[src/rtl/memory_arbiter_if.sv]
// Memory-side bus of the two-requester memory arbiter.
// The arbiter uses the master modport and the memory model uses the slave modport.
interface memory_arbiter_if #(
  parameter int ADDR_WIDTH = 32
) ();
  logic                  mem_valid;
  logic                  mem_write;
  logic [ADDR_WIDTH-1:0] mem_address;
  logic [31:0]           mem_write_data;
  logic [3:0]            mem_write_mask;
  logic [31:0]           mem_read_data;
  logic                  mem_ack;

  modport master (
    output mem_valid,
    output mem_write,
    output mem_address,
    output mem_write_data,
    output mem_write_mask,
    input  mem_read_data,
    input  mem_ack
  );

  modport slave (
    input  mem_valid,
    input  mem_write,
    input  mem_address,
    input  mem_write_data,
    input  mem_write_mask,
    output mem_read_data,
    output mem_ack
  );
endinterface

[src/rtl/memory_arbiter.sv]
// Two-requester arbiter for the single memory port, with an ack watchdog and a one-cycle completion pulse.
// Define ARBITER_ROUND_ROBIN_EN for round-robin tie breaking; otherwise requester 0 has fixed priority.
module memory_arbiter #(
  parameter int ADDR_WIDTH     = 32,
  parameter int TIMEOUT_CYCLES = 255
) (
  input  logic                  clock,
  input  logic                  reset,
  input  logic                  r0_read_enable,
  input  logic                  r0_write_enable,
  input  logic [ADDR_WIDTH-1:0] r0_address,
  input  logic [31:0]           r0_write_data,
  input  logic [3:0]            r0_write_mask,
  output logic [31:0]           r0_read_data,
  output logic                  r0_data_available,
  output logic                  r0_error,
  input  logic                  r1_read_enable,
  input  logic                  r1_write_enable,
  input  logic [ADDR_WIDTH-1:0] r1_address,
  input  logic [31:0]           r1_write_data,
  input  logic [3:0]            r1_write_mask,
  output logic [31:0]           r1_read_data,
  output logic                  r1_data_available,
  output logic                  r1_error,
  memory_arbiter_if.master      mem
);

  localparam int              CNT_W = $clog2(TIMEOUT_CYCLES + 1);
  localparam logic [CNT_W:0]  LIMIT = (CNT_W + 1)'(TIMEOUT_CYCLES);

  typedef enum logic [1:0] {
    IDLE   = 2'd0,
    ACCESS = 2'd1,
    RESP   = 2'd2
  } state_t;

  state_t                state;
  state_t                state_next;
  logic                  load;
  logic                  capture;
  logic                  timed_out;
  logic                  req0;
  logic                  req1;
  logic                  grant;
  logic                  owner;
  logic                  op_write;
  logic [ADDR_WIDTH-1:0] addr_q;
  logic [31:0]           wdata_q;
  logic [3:0]            mask_q;
  logic [31:0]           rdata_q;
  logic                  error_q;
  logic [CNT_W-1:0]      count;
  logic                  limit_next;

  assign req0 = r0_read_enable | r0_write_enable;
  assign req1 = r1_read_enable | r1_write_enable;

`ifdef ARBITER_ROUND_ROBIN_EN
  logic last_grant;

  // On a tie the requester that was not served last time wins.
  assign grant = (req0 && req1) ? ~last_grant : req1;

  always_ff @(posedge clock) begin
    if (reset) begin
      last_grant <= 1'b1;
    end else if (load) begin
      last_grant <= grant;
    end
  end
`else
  assign grant = ~req0;
`endif

  // The current ACCESS cycle is the last one allowed before the watchdog fires.
  assign limit_next = (({1'b0, count} + 1'b1) == LIMIT);

  always_ff @(posedge clock) begin
    if (reset) begin
      state <= IDLE;
    end else begin
      state <= state_next;
    end
  end

  always_comb begin
    state_next = state;
    load       = 1'b0;
    capture    = 1'b0;
    timed_out  = 1'b0;
    case (state)
      IDLE: begin
        if (req0 || req1) begin
          load       = 1'b1;
          state_next = ACCESS;
        end
      end
      ACCESS: begin
        if (mem.mem_ack) begin
          capture    = 1'b1;
          state_next = RESP;
        end else if (limit_next) begin
          timed_out  = 1'b1;
          state_next = RESP;
        end
      end
      RESP: begin
        state_next = IDLE;
      end
      default: begin
        state_next = IDLE;
      end
    endcase
  end

  always_ff @(posedge clock) begin
    if (reset) begin
      owner    <= 1'b0;
      op_write <= 1'b0;
      addr_q   <= '0;
      wdata_q  <= '0;
      mask_q   <= '0;
      rdata_q  <= '0;
      error_q  <= 1'b0;
      count    <= '0;
    end else begin
      if (load) begin
        owner    <= grant;
        op_write <= grant ? r1_write_enable : r0_write_enable;
        addr_q   <= grant ? r1_address : r0_address;
        wdata_q  <= grant ? r1_write_data : r0_write_data;
        mask_q   <= (grant ? r1_write_enable : r0_write_enable)
                    ? (grant ? r1_write_mask : r0_write_mask) : 4'b0000;
        error_q  <= 1'b0;
        count    <= '0;
      end else if (state == ACCESS) begin
        if ({1'b0, count} != LIMIT) begin
          count <= count + 1'b1;
        end
        if (capture) begin
          rdata_q <= mem.mem_read_data;
          error_q <= 1'b0;
        end else if (timed_out) begin
          rdata_q <= '0;
          error_q <= 1'b1;
        end
      end
    end
  end

  // Bus fields and responses are forced to zero outside their own state.
  assign mem.mem_valid      = (state == ACCESS);
  assign mem.mem_write      = (state == ACCESS) & op_write;
  assign mem.mem_address    = (state == ACCESS) ? addr_q  : '0;
  assign mem.mem_write_data = (state == ACCESS) ? wdata_q : '0;
  assign mem.mem_write_mask = (state == ACCESS) ? mask_q  : '0;

  assign r0_data_available = (state == RESP) & ~owner;
  assign r1_data_available = (state == RESP) &  owner;
  assign r0_read_data      = r0_data_available ? rdata_q : '0;
  assign r1_read_data      = r1_data_available ? rdata_q : '0;
  assign r0_error          = r0_data_available & error_q;
  assign r1_error          = r1_data_available & error_q;

endmodule
[src/flat_wrapper.sv]
// flat-port wrapper written by rule: the top's interface ports become plain ports
module memory_arbiter_flat 
#(
  parameter int ADDR_WIDTH     = 32,
  parameter int TIMEOUT_CYCLES = 255
)
  (clock, reset, r0_read_enable, r0_write_enable, r0_address, r0_write_data, r0_write_mask, r0_read_data, r0_data_available, r0_error, r1_read_enable, r1_write_enable, r1_address, r1_write_data, r1_write_mask, r1_read_data, r1_data_available, r1_error, mem_mem_valid, mem_mem_write, mem_mem_address, mem_mem_write_data, mem_mem_write_mask, mem_mem_read_data, mem_mem_ack);
  memory_arbiter_if #(.ADDR_WIDTH(ADDR_WIDTH)) mem_i ();
  input  logic clock;
  input  logic reset;
  input  logic r0_read_enable;
  input  logic r0_write_enable;
  input  logic [ADDR_WIDTH-1:0] r0_address;
  input  logic [31:0] r0_write_data;
  input  logic [3:0] r0_write_mask;
  output logic [31:0] r0_read_data;
  output logic r0_data_available;
  output logic r0_error;
  input  logic r1_read_enable;
  input  logic r1_write_enable;
  input  logic [ADDR_WIDTH-1:0] r1_address;
  input  logic [31:0] r1_write_data;
  input  logic [3:0] r1_write_mask;
  output logic [31:0] r1_read_data;
  output logic r1_data_available;
  output logic r1_error;
  output wire logic [$bits(mem_i.mem_valid)-1:0] mem_mem_valid;
  output wire logic [$bits(mem_i.mem_write)-1:0] mem_mem_write;
  output wire logic [$bits(mem_i.mem_address)-1:0] mem_mem_address;
  output wire logic [$bits(mem_i.mem_write_data)-1:0] mem_mem_write_data;
  output wire logic [$bits(mem_i.mem_write_mask)-1:0] mem_mem_write_mask;
  input wire logic [$bits(mem_i.mem_read_data)-1:0] mem_mem_read_data;
  input wire logic [$bits(mem_i.mem_ack)-1:0] mem_mem_ack;
  assign mem_mem_valid = mem_i.mem_valid;
  assign mem_mem_write = mem_i.mem_write;
  assign mem_mem_address = mem_i.mem_address;
  assign mem_mem_write_data = mem_i.mem_write_data;
  assign mem_mem_write_mask = mem_i.mem_write_mask;
  assign mem_i.mem_read_data = mem_mem_read_data;
  assign mem_i.mem_ack = mem_mem_ack;
  memory_arbiter #(.ADDR_WIDTH(ADDR_WIDTH), .TIMEOUT_CYCLES(TIMEOUT_CYCLES)) u_core (.clock(clock), .reset(reset), .r0_read_enable(r0_read_enable), .r0_write_enable(r0_write_enable), .r0_address(r0_address), .r0_write_data(r0_write_data), .r0_write_mask(r0_write_mask), .r0_read_data(r0_read_data), .r0_data_available(r0_data_available), .r0_error(r0_error), .r1_read_enable(r1_read_enable), .r1_write_enable(r1_write_enable), .r1_address(r1_address), .r1_write_data(r1_write_data), .r1_write_mask(r1_write_mask), .r1_read_data(r1_read_data), .r1_data_available(r1_data_available), .r1_error(r1_error), .mem(mem_i));
endmodule
[config.mk]
export PLATFORM = ihp-sg13g2
export DESIGN_NAME = memory_arbiter_flat
export DESIGN_NICKNAME = d
export VERILOG_FILES = /design/src/rtl/memory_arbiter_if.sv /design/src/rtl/memory_arbiter.sv /design/src/flat_wrapper.sv
export SDC_FILE = /design/constraint.sdc
export NUM_CORES = 1
export LEC_CHECK = 0
export CAP_MARGIN = 20
export CORE_UTILIZATION = 50
export CTS_BUF_LIST = sg13g2_buf_4
export DETAILED_ROUTE_END_ITERATION = 10
export DONT_BUFFER_PORTS = 1
export PLACE_DENSITY = 0.67
export SLEW_MARGIN = 20
export SYNTH_ARGS = -nofsm -noshare
export SYNTH_HDL_FRONTEND = slang
export SYNTH_SLANG_ARGS = --single-unit
[constraint.sdc]
create_clock -name clock -period 2.8 [get_ports clock]
set_clock_uncertainty 0.05 [all_clocks]
set_input_delay 0.14 -clock clock [delete_from_list [all_inputs] [get_ports clock]]
set_output_delay 0.14 -clock clock [all_outputs]
set_load 0.03 [all_outputs]
# [Word-level counts from Yosys, hierarchy flattened]
# Index checks and enable logic that the tools add are counted.
[classes] muxes=25 add_sub_neg=2 n_eq_ne=6 bitwise=10 n_reduce_logical=8
[ops] op="$mux W32" n=8
[ops] op="$mux W4" n=3
[ops] op="$mux W1" n=10
[ops] op="$add A8 B1 Y9 const B" n=1
[ops] op="$eq A9 B8 Y1 const B" n=1
[ops] op="$add A8 B1 Y8 const B" n=1
[ops] op="$ne A8 B8 Y1 const B" n=1
[ops] op="$mux W2" n=3
[ops] op="$reduce_and A2 Y1" n=3
[ops] op="$and A1 B1 Y1" n=5
[ops] op="$pmux W2 S2" n=1
[ops] op="$ne A3 B1 Y1 const B" n=1
[ops] op="$not A1 Y1" n=3
[ops] op="$reduce_and A3 Y1" n=1
[ops] op="$eq A2 B1 Y1 const B" n=1
[ops] op="$eq A2 B2 Y1 const B" n=1
[ops] op="$logic_not A2 Y1" n=1
[ops] op="$ne A2 B1 Y1 const B" n=1
[ops] op="$or A1 B1 Y1" n=2
[ops] op="$reduce_bool A2 Y1" n=1
[ops] op="$reduce_or A2 Y1" n=1
[ops] op="$logic_or A1 B1 Y1" n=1
[totals] output_inout_bits=138 word_cells=60 input_bits=175 regBits=113

# [Logic depth before layout (Yosys ltp)]
# Gate-level depths: netlist of run 1.
[logic_depth] depth_word=7 mapped_depth=8 mapped_depth_nobuf=4

# [Worst setup path after synthesis of run 1]
# Ideal clock, no wire load.
[synth_timing] kind="flip-flop to output port" from="register u_core.state[1]" to="output port r0_read_data[22]" required_ns=2.610 t_arrival_ns=0.895 stages_incl_launch_ff=6 path_buffers=2 slack_ns=1.715 cell_sequence="dfrbpq_1 > inv_1 > nor3_1 > buf_1 > buf_1 > and2_1"
[synth_between] elab_chain_cells=3
[synth_lines] item="start: declaration" line_no="memory_arbiter.sv:37" text="state_t state;"
[synth_lines] item="start signal: assignment" line_no="memory_arbiter.sv:82" text="state <= state_next;"
[synth_lines] item="$eq A2 B2 Y1" line_no="memory_arbiter.sv:158" text="assign r0_data_available = (state == RESP) & ~owner;"
[synth_lines] item="$and A1 B1 Y1" line_no="memory_arbiter.sv:158"
[synth_lines] item="via r0_data_available" line_no="flat_wrapper.sv:17" text="output logic r0_data_available;"
[synth_lines] item="$mux W32" line_no="memory_arbiter.sv:160" text="assign r0_read_data = r0_data_available ? rdata_q : '0;"
[synth_lines] item="end: declaration" line_no="flat_wrapper.sv:16" text="output logic [31:0] r0_read_data;"
# The timed path passes the listed nets, and every way through them passes these cells.

# [Worst setup path after layout of run 1]
[layout_timing] from="register u_core.state[1]" to="output port r0_read_data[28]"
# The elaborated chain is that of the path after synthesis.

==> impl_metrics.yaml, run 1 <==
clock_network:
  htree_levels: 5
  cts-resized-gates: 0
  clock_latency_ns: 0.38
  cts_buffer_depth: 3
  numClockSinks: 113
  path_clk_slew_ns: 0.04
  cts_buffers: 49
  cts_tree: "built"
  clockRootBuffer: "buf_4"
power_and_ir_drop:
  p_int_uw: 3434
  ir_worst_vdd_mv: 2.116
  combPwrFrac_pct: 18.4
  p_seq_share_pct: 56.1
  swShare_pct: 22.60
  p_switching_uw: 1003
  power_density_nw_per_um2: 266.7
  leakage_uw: 0.6234
  clock_power_share_pct: 25.5
worst_setup_path:
  r2r_slack_ns: 0.97
  end_kind: "output port"
  worstReg2RegStart: "u_core.state[0]$_SDFFE_PP0P_"
  path_class: "flip-flop to output port"
  r2r_cells: 7
  critical_path_arrival_ns: 1.86
  startpoint_type: "flip-flop"
  r2r_end: "u_core.error_q$_SDFFE_PP0P_"
  critPathMaxFanout: 8
  worstPathRequired_ns: 2.61
timing:
  finalCritPeriodShare_pct: 73.35
  setup_tns_ns: 0
  rsz0062_at_grt: "no"
  drv_fanout: 1
  whs_ns: 0.03560
  slew_headroom_pct: 85.56
  fin_crit_ns: 2.054
  final_hold_viol_count: 0
  drv_slew: 0
  tightestPinTransition_ns: 0.3620
  setup_slack_ns: 0.7461
  max_freq_ghz: 0.4869
  setup_viol_count_final: 0
cells_and_area:
  finish.net_count: 1278
  regArea_um2: 5536
  final_common_cell: "dlygate4sd3_1"
  final_util_pct: 68.21
  nFillCells: 1103
  multi_input_area_um2: 5866
  n_antenna_cell: 0
  syn_to_final_growth_pct: 33.31
  layout_common_cells: "dlygate4sd3_1 (176), and2_1 (138), dfrbpq_1 (113), tiehi (113), nor2_1 (89)"
  drive_above_1_share_pct: 12.37
global_route:
  antenna_found_initial: 0
  overflow: 0
  grt_pass1_vias: 6518
  grtUsageTotal_pct: 11.50
  grt_max_degree: 71
  grt_pass1_wl_um: 48280
drt:
  drc: 0
  first_pass_iters: 4
  viasPerCell: 5.807
  wirelength_um: 32990
  ant_nets: 0
  drt-initial-drc-count: 479
  dr_total_vias: 6481
  wl_per_cell_um: 29.56
yosys:
  post_synth_mux_area_share_pct: 9.593
  synth_xor_area_share_pct: 0
  yosysSeqAreaShare_pct: 44.34
  synth-simple-area-share_pct: 30.38
  synth_compound_area_share_pct: 7.010
  syn_inst: 749
  ys_types: 33
  synth-seq-cells: 113
  ys.warnings.count: 1
  syn-cell-area_um2: 12480
  synth_comb_area_leader: "simple AND/OR/NAND/NOR gates"
  syn_avg_cell_area_um2: 16.67
worst_hold_path:
  hold_depth: 4
  min-delay-start: "r1_write_enable"
  min_to: "u_core.mask_q[2]$_SDFFE_PP0P_"
  hp-class: "primary input to flip-flop"
status:
  violations: "fanout limit"
  status: "finished with violations"
placed_design:
  dp_worst_setup_slack_ns: 0.8797
  routabilityCongestion: 0.6229
  dp_hpwl_um: 21940
  io_buffers: 0
floorplan:
  row_count: 41
  die_x_um: 193.0
  ios: 313
  dieArea_um2: 37260
  die_h_um: 193.0
  taps: 0
  initial_utilization_pct: 51.17
  core_um2: 24400
job:
  maxCapViolations: 0
-- logic make-up after synthesis --
logic type	after synthesis
buffers and inverters	74
multiplexers	66
flip-flops	113
AO/OA/AOI/OAI	88
AND/OR/NAND/NOR	407
other	1
-- Yosys cell counts --
cell / count / area, um2
or3_1: 2 / 25.40
mux2_1: 66 / 1198
and2_1: 138 / 1252
tiehi: 1 / 7.258
inv_1: 8 / 43.55
inv_4: 1 / 10.89
nor2_1: 89 / 645.9
nand3b_1: 2 / 25.40
a22oi_1: 32 / 347.2
nand3_1: 1 / 9.072
nor2_2: 48 / 522.5
dfrbpq_1: 113 / 5536
nand2_1: 42 / 304.8
nor3_2: 30 / 489.9
nor2b_1: 3 / 27.22
nand2_2: 2 / 21.77
and3_1: 1 / 12.70
nand4_1: 1 / 10.89
buf_2: 17 / 154.2
nor3_1: 39 / 353.8
buf_16: 9 / 408.2
buf_1: 26 / 188.7
nand2b_1: 5 / 45.36
a21oi_1: 6 / 54.43
o21ai_1: 46 / 417.3
a21oi_2: 1 / 14.52
buf_8: 9 / 212.3
a21o_1: 1 / 12.70
buf_4: 4 / 58.06
a221oi_1: 2 / 29.03
or2_1: 2 / 18.14
or4_2: 1 / 16.33
nor4_1: 1 / 10.89
-- registers in the layout, indices dropped and copies added, names as in the netlist --
signal,count
u_core.rdata_q,32
u_core.op_write,1
u_core.count,8
u_core.wdata_q,32
u_core.owner,1
u_core.error_q,1
u_core.addr_q,32
u_core.mask_q,4
u_core.state,2
-- metal layers --
layer / vias to the layer above / wire, um / global-route usage, %
Metal1: 3189 / - / -
Metal2: 3066 / 17910 / 30.60
Metal3: 226 / 13840 / 16.54
Metal4: 0 / 1231 / 0.3956
Metal5: - / 0 / 0
-- power groups by stage --
stage | clock, uW | combinational [uW] | sequential [uW]
floorplan | 0 | 593 | 2480
global placement | 0 | 582 | 2500
detailed placement | 0 | 593 | 2510
CTS | 1140 | 789 | 2490
global route | 1240 | 883 | 2500
finish | 1130 | 815 | 2490
-- critical path: stages, from the launching register on --
cell and delay (ns):
dfrbpq_1 0.21, inv_1 0.06, nor3_1 0.32, buf_1 0.22, buf_1 0.17, buf_1 0.26, and2_1 0.25
-- worst max path at each step --
stage / from / end / slack, ns / cells past startpoint
6_report: u_core.state[1]$_SDFFE_PP0P_ / r0_read_data[28] / 0.75 / 6
3_5_place_dp: r0_read_enable / u_core.addr_q[0]$_SDFFE_PP0P_ / 0.88 / 13
3_3_place_gp: r0_read_enable / u_core.wdata_q[27]$_SDFFE_PP0P_ / 0.95 / 13
2_1_floorplan: u_core.state[1]$_SDFFE_PP0P_ / r0_read_data[22] / 1.72 / 5
4_1_cts: reset / u_core.rdata_q[22]$_SDFFE_PP0P_ / 0.35 / 7
5_1_grt: u_core.state[1]$_SDFFE_PP0P_ / r0_read_data[28] / 0.54 / 6
-- stage by stage --
step           power (uW)  cells  area [um2]
2_1_floorplan        3077    861       13300
3_3_place_gp         3084    864       12890
3_5_place_dp         3102    864       12890
4_1_cts              4419   1103       16540
5_1_grt              4628   1116       16640
6_report             4438   1116       16640
-- timing repair --
item / 4_1_cts / 5_1_grt
setup buffers: 0 / 0
hold endpoints to repair: 107 / 1
hold buffers: 175 / 1
-- area by class of cell --
| cell class | instances | share of cell area, % |
|---|---|---|
| multi-input combinational | 561 | 35.24 |
| sequential | 113 | 33.26 |
| clock inverter | 15 | 0.4906 |
| timing repair buffer | 256 | 21.48 |
| tie | 113 | 4.928 |
| inverter | 9 | 0.3270 |
| clock buffer | 49 | 4.273 |
Note: power is estimated with default switching activity, not from simulation.
==> run 2, diff against run 1 <==
==> constraint.sdc (replaced) <==
create_clock -name clock -period 2.1 [get_ports clock]
set_clock_uncertainty 0.05 [all_clocks]
set_input_delay 0.105 -clock clock [delete_from_list [all_inputs] [get_ports clock]]
set_output_delay 0.105 -clock clock [all_outputs]
set_load 0.03 [all_outputs]
==> run 2 against run 1 <==
The flow still finishes with violations (fanout limit); clock-buffer cell count stayed put; via count is 0.93% lower; die area stayed put; final area is 1.0% lower; total power is 34% higher; critical path depth is 1 lower; sequential power is 34% higher; hold slack better by 0.064 ns; critical path type unchanged; combinational power is 34% higher; cell count is 0.90% lower; register-to-register slack worse by 0.60 ns.
==> impl_metrics.yaml, run 2 (synthesized netlist as in run 1, its figures left out) <==
drt:
  ant_nets: 0
  drc: 0
  wirelength_um: 33650
  drt-initial-drc-count: 437
  dr_total_vias: 6421
  viasPerCell: 5.806
  metal2_length_um: 18290
  first_pass_iters: 5
  dr_wl_metal4_um: 1562
  wl_per_cell_um: 30.43
  metal3_length_um: 13800
global_route:
  antenna_found_initial: 0
  grtUsageTotal_pct: 11.74
  overflow: 0
  grt_pass1_wl_um: 49070
  grt_max_degree: 53
  grt_pass1_vias: 6383
clock_network:
  htree_levels: 5
  cts-resized-gates: 0
  cts_buffer_depth: 3
  postCtsSetupBuffers: 0
  clockRootBuffer: "buf_4"
  cts_tree: "built"
  clock_latency_ns: 0.38
  ctsHoldBuffers: 162
  path_clk_slew_ns: 0.04
  numClockSinks: 113
  cts_buffers: 49
worst_setup_path:
  critical_path_arrival_ns: 1.75
  end_kind: "output port"
  critPathMaxFanout: 8
  startpoint_type: "flip-flop"
  worstPathRequired_ns: 1.95
  path_class: "flip-flop to output port"
floorplan:
  dieArea_um2: 37260
  initial_utilization_pct: 51.17
  die_h_um: 193.0
  taps: 0
  row_count: 41
  ios: 313
  core_um2: 24400
  die_x_um: 193.0
timing:
  max_freq_ghz: 0.5257
  fin_crit_ns: 1.902
  setup_viol_count_final: 0
  drv_fanout: 1
  finalCritPeriodShare_pct: 90.58
  rsz0062_at_grt: "no"
  tightestPinTransition_ns: 0.4876
  final_hold_viol_count: 0
  drv_slew: 0
  slew_headroom_pct: 80.55
  setup_slack_ns: 0.1979
  setup_tns_ns: 0
cells_and_area:
  syn_to_final_growth_pct: 31.93
  n_antenna_cell: 0
  layout_common_cells: "dlygate4sd3_1 (162), and2_1 (138), dfrbpq_1 (113), tiehi (113), nor2_1 (89)"
  nFillCells: 1133
  final_common_cell: "dlygate4sd3_1"
  drive_above_1_share_pct: 12.93
  finish.net_count: 1268
  largestRegisters: "u_core.addr_q x32, u_core.rdata_q x32, u_core.wdata_q x32"
  final_area_um2: 16470
power_and_ir_drop:
  power_density_nw_per_um2: 360.2
  leakage_uw: 0.6247
  ir_worst_vdd_mv: 5.538
status:
  violations: "fanout limit"
  status: "finished with violations"
placed_design:
  dp_hpwl_um: 23060
  io_buffers: 0
  placed_area_um2: 12970
  dp_worst_setup_slack_ns: 0.3730
  routabilityCongestion: 0.6217
job:
  maxCapViolations: 0
worst_hold_path:
  hp-class: "primary input to flip-flop"
## run 2: changes by cell type in the layout (fill, tap and decap cells not counted), sizes merged
cell,before,now
dlygate4sd3,176,162
buf,129,133
## run 2: cell type report
class | count | area [um2] | share of cell area, %
clock buffer | 49 | 711.2 | 4.318
clock inverter | 15 | 81.65 | 0.4957
inverter | 9 | 54.43 | 0.3305
multi-input combinational | 561 | 5866 | 35.61
sequential | 113 | 5536 | 33.61
tie | 113 | 820.1 | 4.979
timing repair buffer | 246 | 3402 | 20.65
## run 2: routing by layer
| layer | vias up | share of wire (%) | GRT usage [%] |
|---|---|---|---|
| Metal5 | - | 0.0089 | 0 |
| Metal4 | 2 | 4.6 | 0.4795 |
| Metal3 | 249 | 41 | 16.53 |
| Metal2 | 2994 | 54 | 31.60 |
| Metal1 | 3176 | - | - |
## run 2: final timing paths
check                               endpoint                    startpoint  slack [ns]  cells past startpoint
min          u_core.wdata_q[15]$_SDFFE_PP0P_                         reset         0.1                      2
max                         r1_read_data[26]  u_core.state[1]$_SDFFE_PP0P_        0.20                      5
min reg2reg     u_core.count[7]$_SDFFE_PP0P_  u_core.count[7]$_SDFFE_PP0P_        0.25                      2
max reg2reg    u_core.addr_q[0]$_SDFFE_PP0P_  u_core.state[0]$_SDFFE_PP0P_        0.37                      7
## run 2: metrics by stage
stage | hold slack [ns] | total power, uW | std cells | util [%]
after global placement | 0.1424 | 4119 | 871 | 53.15
final | 0.09922 | 5932 | 1106 | 67.50
after global routing | 0.06832 | 6174 | 1106 | 67.50
after detailed placement | 0.1506 | 4151 | 871 | 53.15
after floorplan | 0.1360 | 4103 | 861 | -
after CTS | 0.08774 | 5904 | 1097 | 67.24
## run 2: critical path, cell delays in order (launching register included)
cell      delay, ns
dfrbpq_1       0.22
inv_1          0.06
nor3_1         0.41
buf_1          0.26
buf_2          0.20
and2_1         0.21
## run 2: power by group
group	switching [uW]	internal [uW]
Combinational	584	510
Sequential	114	3210
Clock	641	870
Total	1340	4590
==> run 3, diff against run 2 <==
--- a/config.mk
+++ b/config.mk
@@ -6,11 +6,11 @@
 export NUM_CORES = 1
 export LEC_CHECK = 0
 export CAP_MARGIN = 20
-export CORE_UTILIZATION = 50
+export CORE_UTILIZATION = 55
 export CTS_BUF_LIST = sg13g2_buf_4
 export DETAILED_ROUTE_END_ITERATION = 10
 export DONT_BUFFER_PORTS = 1
-export PLACE_DENSITY = 0.67
+export PLACE_DENSITY = 0.73
 export SLEW_MARGIN = 20
 export SYNTH_ARGS = -nofsm -noshare
 export SYNTH_HDL_FRONTEND = slang
==> run 3 against run 2 <==
The flow still finishes with violations (fanout limit); non-clock buffer count down 9; wire length is 3.3% lower; combinational power about the same; global-route usage is 0.73 points higher; final area down 0.75%; clock power about the same; total power down 0.18%; cell count is 0.81% lower; sequential power about the same; largest cell class unchanged.
==> impl_metrics.yaml, run 3 (synthesized netlist as in run 1, its figures left out) <==
floorplan:
  ios: 313
  initial_utilization_pct: 56.37
  row_count: 39
  dieArea_um2: 34470
  die_x_um: 185.7
  taps: 0
  die_h_um: 185.7
  core_um2: 22150
timing:
  setup_viol_count_final: 0
  fin_crit_ns: 1.909
  max_freq_ghz: 0.5238
  slew_headroom_pct: 81.12
  drv_fanout: 1
  rsz0062_at_grt: "no"
  setup_slack_ns: 0.1908
  finalCritPeriodShare_pct: 90.91
  whs_ns: 0.06256
  final_hold_viol_count: 0
  drv_slew: 0
  tightestPinTransition_ns: 0.4733
  setup_tns_ns: 0
drt:
  drt-initial-drc-count: 488
  ant_nets: 0
  dr_total_vias: 6338
  first_pass_iters: 4
  wl_per_cell_um: 29.67
  viasPerCell: 5.778
  wirelength_um: 32540
  drc: 0
clock_network:
  path_clk_slew_ns: 0.04
  numClockSinks: 113
  clockRootBuffer: "buf_4"
  postCtsSetupBuffers: 0
  cts_buffers: 49
  htree_levels: 5
  cts_buffer_depth: 3
  cts_tree: "built"
  clock_latency_ns: 0.38
global_route:
  antenna_found_initial: 0
  overflow: 0
  grt_max_degree: 44
  grtUsageTotal_pct: 12.46
  grt_pass1_vias: 6385
  grt_pass1_wl_um: 48160
job:
  maxCapViolations: 0
placed_design:
  dp_hpwl_um: 22470
  routabilityCongestion: 0.5933
  placed_area_um2: 12990
  placed_cells: 872
  dp_worst_setup_slack_ns: 0.3089
  io_buffers: 0
cells_and_area:
  syn_to_final_growth_pct: 30.94
  nFillCells: 918
  final_common_cell: "dlygate4sd3_1"
  final_area_um2: 16350
  finish.net_count: 1259
  n_antenna_cell: 0
  largestRegisters: "u_core.addr_q x32, u_core.rdata_q x32, u_core.wdata_q x32"
  stdcell_count: 1097
  drive_above_1_share_pct: 13.31
  layout_common_cells: "dlygate4sd3_1 (154), and2_1 (138), dfrbpq_1 (113), tiehi (113), nor2_1 (89)"
worst_setup_path:
  critPathMaxFanout: 8
  slowest_delay_ns: 0.40
  r2r_end: "u_core.addr_q[4]$_SDFFE_PP0P_"
  end_kind: "output port"
  r2r_slack_ns: 0.39
  cpMaxStageDelayCell: "nor3_1"
  startpoint_type: "flip-flop"
  worstPathRequired_ns: 1.95
  worstPathCellList: "inv_1 > nor3_1 > buf_8 > buf_2 > buf_2 > and2_1"
  cp-startpoint: "u_core.state[1]$_SDFFE_PP0P_"
  cp_common_cell: "buf_2"
  critPathBufInv: 4
  path_class: "flip-flop to output port"
  r2r_cells: 7
  endpoint: "r1_read_data[28]"
  critical_path_depth: 6
  cp_top_family: "simple AND/OR/NAND/NOR gates"
  worstReg2RegStart: "u_core.state[1]$_SDFFE_PP0P_"
  critical_path_arrival_ns: 1.75
status:
  violations: "fanout limit"
  status: "finished with violations"
power_and_ir_drop:
  ir_worst_vdd_mv: 10.11
  leakage_uw: 0.5032
  power_density_nw_per_um2: 362.2
worst_hold_path:
  hp-class: "primary input to flip-flop"
==> run 3: changes by cell type in the layout (fill, tap and decap cells not counted), sizes merged <==
cell	change
dlygate4sd3	-8
buf	-1
==> run 3: worst min-delay path by stage <==
stage | slack, ns | from | to | cells past startpoint
3_3_place_gp | 0.14 | mem_mem_ack | u_core.error_q$_SDFFE_PP0P_ | 1
2_1_floorplan | 0.14 | mem_mem_ack | u_core.error_q$_SDFFE_PP0P_ | 1
5_1_grt | 0.03 | r1_read_enable | u_core.wdata_q[15]$_SDFFE_PP0P_ | 4
4_1_cts | 0.03 | r1_read_enable | u_core.wdata_q[15]$_SDFFE_PP0P_ | 4
6_report | 0.06 | r1_read_enable | u_core.wdata_q[15]$_SDFFE_PP0P_ | 4
3_5_place_dp | 0.15 | mem_mem_ack | u_core.error_q$_SDFFE_PP0P_ | 1
==> run 3: stage by stage <==
stage / total power [uW] / utilization (%)
after floorplan: 4103 / -
after global placement: 4115 / 58.63
after detailed placement: 4147 / 58.63
after CTS: 5892 / 73.56
after global routing: 6169 / 73.81
final: 5921 / 73.81
==> run 3: area by class of cell <==
class / count / area (um2) / area share [%]
multi-input combinational: 561 / 5870 / 35.90
sequential: 113 / 5536 / 33.86
timing repair buffer: 237 / 3275 / 20.03
tie: 113 / 820.1 / 5.017
clock buffer: 49 / 711.2 / 4.351
clock inverter: 15 / 81.65 / 0.4994
inverter: 9 / 54.43 / 0.3330
==> run 3: where the power goes <==
| group | switching, uW | internal [uW] | total, uW |
|---|---|---|---|
| sequential | 110 | 3210 | 3320 |
| clock | 631 | 870 | 1500 |
| combinational | 583 | 514 | 1100 |
==> run 3: timing repair <==
action | 4_1_cts | 5_1_grt
endpoints found under the setup margin | 0 | 8
endpoints found under the hold margin | 105 | 0
resized for setup | 0 | 1
hold buffers | 154 | 0
==> run 3: layer usage <==
layer	global-route usage [%]	routed length, um	up-vias
Metal4	0.2474	1336	2
Metal2	33.74	17420	2987
Metal1	-	-	3149
Metal5	0	1	-
Metal3	17.61	13790	200
==> run 3: worst reg2reg max path: stages (launching register included) <==
cell           delay [ns]
dfrbpq_1             0.21
nor2_2               0.13
and2_1               0.17
buf_1                0.20
buf_1                0.24
nor2_2               0.06
nor3_1               0.12
dlygate4sd3_1        0.41
